`src/rtl/benes_route_sequencer.sv`:
```
`default_nettype none
// ============================================================================
// benes_route_sequencer : route-table driven select sequencer for a Benes
// fabric (load, settle, stream launch beats, drain to done pulse).
// Revision: 1.0
// ============================================================================
module benes_route_sequencer #(
    parameter int STAGE_NUM  = 9,
    parameter int SWITCH_NUM = 16,
    parameter int CFG_DEPTH  = 8,
    parameter int PIPE_LAT   = 13,
    parameter int TAG_WIDTH  = 4,
    parameter int CNT_WIDTH  = 8,
    localparam int SEL_W     = STAGE_NUM * SWITCH_NUM,
    localparam int IDX_W     = (CFG_DEPTH > 1) ? $clog2(CFG_DEPTH) : 1
) (
    input  logic                 CLK,
    input  logic                 RST_N,
    input  logic                 CFG_WE,
    input  logic [IDX_W-1:0]     CFG_ADDR,
    input  logic [SEL_W-1:0]     CFG_MODULE_SEL,
    input  logic [SEL_W-1:0]     CFG_SLOT_SEL,
    input  logic                 REQ_VALID,
    output logic                 REQ_READY,
    input  logic [IDX_W-1:0]     REQ_CFG_IDX,
    input  logic [TAG_WIDTH-1:0] REQ_TAG,
    input  logic [CNT_WIDTH-1:0] REQ_COUNT,
    output logic [SEL_W-1:0]     O_MODULE_SELECT,
    output logic [SEL_W-1:0]     O_SLOT_SELECT,
    output logic                 O_LAUNCH,
    output logic                 O_DONE_VALID,
    output logic [TAG_WIDTH-1:0] O_DONE_TAG,
    output logic                 O_BUSY
);

    localparam int BW  = CNT_WIDTH + 1;
    localparam int DRW = (PIPE_LAT > 1) ? $clog2(PIPE_LAT) : 1;
    localparam logic [DRW-1:0]   DRAIN_INIT = DRW'(PIPE_LAT - 1);
    localparam logic [IDX_W:0]   DEPTH_C    = (IDX_W + 1)'(CFG_DEPTH);

    typedef enum logic [2:0] {
        IDLE   = 3'd0,
        LOAD   = 3'd1,
        SETTLE = 3'd2,
        STREAM = 3'd3,
        DRAIN  = 3'd4
    } state_t;

    state_t               state, state_nx;
    logic [BW-1:0]        beat_cnt, beat_nx;
    logic [DRW-1:0]       drain_cnt, drain_nx;
    logic                 settle_q, settle_nx;
    logic [TAG_WIDTH-1:0] tag_q;
    logic [SEL_W-1:0]     tbl_mod  [CFG_DEPTH];
    logic [SEL_W-1:0]     tbl_slot [CFG_DEPTH];
    logic [SEL_W-1:0]     rd_mod, rd_slot;
    logic                 accept;

    assign accept    = REQ_VALID && (state == IDLE);
    assign REQ_READY = (state == IDLE);
    assign O_BUSY    = (state != IDLE);
    assign O_LAUNCH  = (state == STREAM);
    assign O_DONE_VALID = (state == DRAIN) && (drain_cnt == '0);

    // Indices beyond the populated depth read back as a neutral all-zero route.
    always_comb begin
        rd_mod  = '0;
        rd_slot = '0;
        if ({1'b0, REQ_CFG_IDX} < DEPTH_C) begin
            rd_mod  = tbl_mod[REQ_CFG_IDX];
            rd_slot = tbl_slot[REQ_CFG_IDX];
        end
    end

    always_comb begin
        state_nx  = state;
        beat_nx   = beat_cnt;
        drain_nx  = drain_cnt;
        settle_nx = settle_q;
        case (state)
            IDLE: begin
                if (REQ_VALID) begin
                    state_nx = LOAD;
                    beat_nx  = (REQ_COUNT == '0) ? BW'(1) : {1'b0, REQ_COUNT};
                end
            end
            LOAD: begin
                state_nx  = SETTLE;
                settle_nx = 1'b0;
            end
            SETTLE: begin
                settle_nx = 1'b1;
                if (settle_q) begin
                    state_nx = STREAM;
                end
            end
            STREAM: begin
                beat_nx = beat_cnt - BW'(1);
                if (beat_cnt == BW'(1)) begin
                    state_nx = DRAIN;
                    drain_nx = DRAIN_INIT;
                end
            end
            DRAIN: begin
                if (drain_cnt == '0) begin
                    state_nx = IDLE;
                end else begin
                    drain_nx = drain_cnt - DRW'(1);
                end
            end
            default: state_nx = IDLE;
        endcase
    end

    always_ff @(posedge CLK or negedge RST_N) begin
        if (!RST_N) begin
            state     <= IDLE;
            beat_cnt  <= '0;
            drain_cnt <= '0;
            settle_q  <= 1'b0;
        end else begin
            state     <= state_nx;
            beat_cnt  <= beat_nx;
            drain_cnt <= drain_nx;
            settle_q  <= settle_nx;
        end
    end

    // Selects are captured from the table at acceptance, so later table writes
    // (including one on the accepting edge) never disturb an active route.
    always_ff @(posedge CLK or negedge RST_N) begin
        if (!RST_N) begin
            tag_q           <= '0;
            O_MODULE_SELECT <= '0;
            O_SLOT_SELECT   <= '0;
            O_DONE_TAG      <= '0;
        end else begin
            if (accept) begin
                tag_q           <= REQ_TAG;
                O_MODULE_SELECT <= rd_mod;
                O_SLOT_SELECT   <= rd_slot;
            end
            if ((state_nx == DRAIN) && (drain_nx == '0)) begin
                O_DONE_TAG <= tag_q;
            end
        end
    end

    always_ff @(posedge CLK or negedge RST_N) begin
        if (!RST_N) begin
            for (int i = 0; i < CFG_DEPTH; i++) begin
                tbl_mod[i]  <= '0;
                tbl_slot[i] <= '0;
            end
        end else if (CFG_WE && ({1'b0, CFG_ADDR} < DEPTH_C)) begin
            tbl_mod[CFG_ADDR]  <= CFG_MODULE_SEL;
            tbl_slot[CFG_ADDR] <= CFG_SLOT_SEL;
        end
    end

endmodule
`default_nettype wire

```
`config.mk`:
```
export PLATFORM = asap7
export DESIGN_NAME = benes_route_sequencer
export DESIGN_NICKNAME = d
export VERILOG_FILES = /design/src/rtl/benes_route_sequencer.sv
export SDC_FILE = /design/constraint.sdc
export NUM_CORES = 2
export LEC_CHECK = 0
export ABC_AREA = 0
export BUFFER_PORTS_ARGS = -buffer_cell BUFx4_ASAP7_75t_R
export CAP_MARGIN = 30
export CORE_UTILIZATION = 60
export CORNER = BC
export CTS_CLUSTER_SIZE = 40
export DETAILED_ROUTE_END_ITERATION = 6
export GPL_TIMING_DRIVEN = 0
export HOLD_SLACK_MARGIN = 10.0
export PLACE_DENSITY = 0.8
export SLEW_MARGIN = 5
export SYNTH_ARGS = -nofsm -noshare
export SYNTH_HDL_FRONTEND = slang
export SYNTH_SLANG_ARGS = --single-unit
```
`constraint.sdc`:
```
# times in ps, capacitances in fF
create_clock -name CLK -period 270 [get_ports CLK]
set_input_delay 27 -clock CLK [delete_from_list [all_inputs] [get_ports CLK]]
set_output_delay 27 -clock CLK [all_outputs]
set_load 5 [all_outputs]
```
==> impl_metrics.env <==
export IMPL_status="complete, but fails checks"
export IMPL_violations="slew limit, setup timing"
export IMPL_slowest_delay_ps=57
export IMPL_drv_cap=0
export IMPL_yosys_area_top_type_share_pct=52.8
export IMPL_place_hpwl_um=36400
export IMPL_m3_wirelength_um=28800
export IMPL_p_sw_share_pct=31.4
export IMPL_start_util_pct=60.4
export IMPL_ys_seq_area_share_pct=52.8
export IMPL_die_h_um=57.9
export IMPL_design_portCount=606
export IMPL_m4WireLength_um=11900
export IMPL_die_w_um=57.9
export IMPL_grt_max_degree=147
export IMPL_avgViaCountPerCell=8.03
export IMPL_r2r_end="O_SLOT_SELECT[130]"
export IMPL_critPathSlowestCell="BUFx24"
export IMPL_tns_ps=-6367
export IMPL_max_slew_margin_rel_pct=-45.2
export IMPL_hold_violations=0
export IMPL_rsz0062_at_grt="yes"
export IMPL_required_ps=388
export IMPL_final_cells=18800
export IMPL_leakage_nw=1190
export IMPL_hold_ws_ps=14.0
export IMPL_synth_area_top_cells="DFFASRHQNx1, NAND2x1, AO21x1"
export IMPL_wirelength_um=58700
export IMPL_final_area_um2=2360
export IMPL_ant_nets=0
export IMPL_async_reset_ff_share_pct=100
export IMPL_rows=206
export IMPL_setup_viol=245
export IMPL_wl_m2_um=15600
export IMPL_diodes=0
export IMPL_rr_worst_depth=8
export IMPL_clock_path_buffers=4
export IMPL_crit_fanout=127
export IMPL_power_internal_mw=34.8
export IMPL_synth_main_ff_cell="DFFASRHQNx1"
export IMPL_cts_tree="built"
export IMPL_numCtsBuffers=142
export IMPL_place_congestion=0.607
export IMPL_grt_ovfl_total=0
export IMPL_clk_latency_ps=102
export IMPL_portBuffers=604
export IMPL_htreeDepth=4
export IMPL_timing_final_crit_period_ps=336
export IMPL_ir_worst_vdd_uv=9700
export IMPL_multi_input_area_um2=800
export IMPL_clkPwrFrac_pct=26.4
export IMPL_drtIter0Drc=4515
export IMPL_p_total_mw=50.8
export IMPL_wire_per_inst_um=3.12
export IMPL_combPwrFrac_pct=32.9
export IMPL_yosysWarningCount=1
export IMPL_die_area_um2=3360
export IMPL_syn_mean_instance_area_um2=0.156
export IMPL_grt_pass1_vias=133000
export IMPL_core_um2=3110
export IMPL_worst_setup_path_type="input pin to asynchronous set/reset pin"
export IMPL_fin_ws_ps=-66.4
export IMPL_drc_errors=0
export IMPL_seqPwrFrac_pct=40.7
export IMPL_path_delay_family="buffers and inverters"
export IMPL_powerDensity_nw_per_um2=21500
export IMPL_drt_pre_antenna_iters=6
export IMPL_cp_end_kind="asynchronous set/reset pin"
export IMPL_cts_sinks=2617
export IMPL_yosysMostFrequentCell="NAND2x1"
export IMPL_crit_top_cell="BUFx24"
export IMPL_syn_area_um2=1880
export IMPL_synth_top_area_cell="DFFASRHQNx1"
export IMPL_startpoint_type="input pin"
export IMPL_clk_pin_slew_worst_paths_ps=14
export IMPL_final_seq_area_um2=992
export IMPL_area_growth_pct=25.6
export IMPL_ys_types=31
export IMPL_clock_skew_ps=11.5
export IMPL_highest_layer="M7"
export IMPL_worst_ep_arrival_time_ps=455
export IMPL_dpl_cell_area_um2=2080
export IMPL_grt_pass1_wl_um=83600
export IMPL_timing_rr_start="state[2]"
export IMPL_p_sw_mw=15.9
export IMPL_fin_nets=18400
export IMPL_drive_above_1_share_pct=35.8
export IMPL_nFillCells=13800
export IMPL_worst_r2r_setup_slack_ps=-3
export IMPL_hp_class="input pin to asynchronous set/reset pin"
export IMPL_synth_commonest_cells="NAND2x1, DFFASRHQNx1, AO21x1, NOR2x1"
export IMPL_period_share_pct=125
export IMPL_grt_total_usage_pct=20.3
export IMPL_critPathBufInv=7
export IMPL_root_buffer="BUFx16f"
export IMPL_crit_chain="BUFx16f > BUFx2 > BUFx24 > BUFx2 > BUFx24 > BUFx24 > BUFx16f"
export IMPL_fmax_mhz=2970
export IMPL_tightest_slew_ps=465
export IMPL_syn_inst=12100
export IMPL_dp_cells=15900
export IMPL_vias=151000
export IMPL_synth_seq_cells=2617
export IMPL_maxSlewViolCount=279
## power by group through the flow
stage / combinational [mW] / clock [mW] / sequential [mW]
after global routing: 17.2 / 13.7 / 20.8
after detailed placement: 14.8 / 0 / 20.8
after floorplan: 11.4 / 0 / 20.6
final: 16.7 / 13.4 / 20.7
after CTS: 16.3 / 13.3 / 20.6
after global placement: 14.6 / 0 / 21.8
## worst min-delay path, stage by stage
cell and delay [ps]:
BUFx16f 11, BUFx8 15, BUFx2 15, BUFx24 18, BUFx6f 14, BUFx16f 26
## kinds of logic (layout without fill, tap and decap cells)
| logic type | Yosys count | after routing | synth area share (%) |
|---|---|---|---|
| AND/OR/NAND/NOR | 4901 | 4901 | 22.9 |
| AO/OA/AOI/OAI | 3268 | 3268 | 19.7 |
| flip-flops | 2617 | 2617 | 52.8 |
| buffers and inverters | 1281 | 4775 | 4.57 |
| other | 1 | 2617 | 0.00233 |
## registers in the layout, summed over array words and instances, names as in the netlist
signal           flops
O_MODULE_SELECT    144
tbl_slot          1152
tag_q                4
settle_q             1
O_DONE_TAG           4
O_SLOT_SELECT      144
tbl_mod           1152
drain_cnt            4
state                3
beat_cnt             9
## metal layers
layer	track usage, %	up-vias
M5	4.81	75
M3	41.9	17600
M4	8.08	1667
M2	45.4	81800
M6	0.0789	19
M7	0.110	-
M1	-	49700
## cell usage in the layout (no fill, tap or decap), types with 10 or more instances in the layout
cell type and count:
AND2x2 66, AND4x1 10, AO21x1 1459, AO32x1 63, AO33x2 518, AOI21x1 61
BUFx12 21, BUFx16f 47, BUFx2 3438, BUFx24 150, BUFx3 103, BUFx4 600
BUFx6f 12, BUFx8 28, DFFASRHQNx1 2617, INVx1 315, INVx3 24, INVx4 11
NAND2x1 3065, NOR2x1 1447, OA21x2 871, OA31x2 288, OR2x2 292, TIEHIx1 2617
## through the flow
step	utilization, %	worst slack (ps)
6_report	75.9	-66.4
5_1_grt	75.9	-1.50
3_5_place_dp	67.0	-213
3_3_place_gp	66.7	-2136
2_1_floorplan	-	76.9
4_1_cts	75.6	-8.85
## final cells by class
| class | instances | share of cell area, % |
|---|---|---|
| buffer | 963 | 3.06 |
| clock buffer | 201 | 3.02 |
| clock inverter | 47 | 0.217 |
| inverter | 317 | 0.592 |
| multi-input combinational | 8169 | 33.9 |
| sequential | 2617 | 42.0 |
| tap | 620 | 0.766 |
| tie | 2617 | 4.85 |
| timing repair buffer | 3247 | 11.5 |
## worst max-delay path by stage
| stage | startpoint | to | slack, ps | cells after the start |
|---|---|---|---|---|
| final | RST_N | tbl_mod[247] | -66 | 7 |
| after global routing | state[2] | O_SLOT_SELECT[127] | -1 | 8 |
| after CTS | state[2] | O_DONE_VALID | -9 | 6 |
| after detailed placement | RST_N | tbl_mod[789] | -213 | 9 |
| after global placement | RST_N | tbl_mod[1077] | -2136 | 1 |
| after floorplan | state[0] | O_MODULE_SELECT[10] | 77 | 7 |
## what timing repair did
item / in CTS / in global routing
gates cloned: 19 / 11
setup buffers: 8 / 9
pin swaps: 0 / 0
hold endpoints to repair: 2794 / 23
hold buffers: 2569 / 1
endpoints found under the setup margin: 319 / 519
No activity file was read; power rests on OpenSTA's default activity.
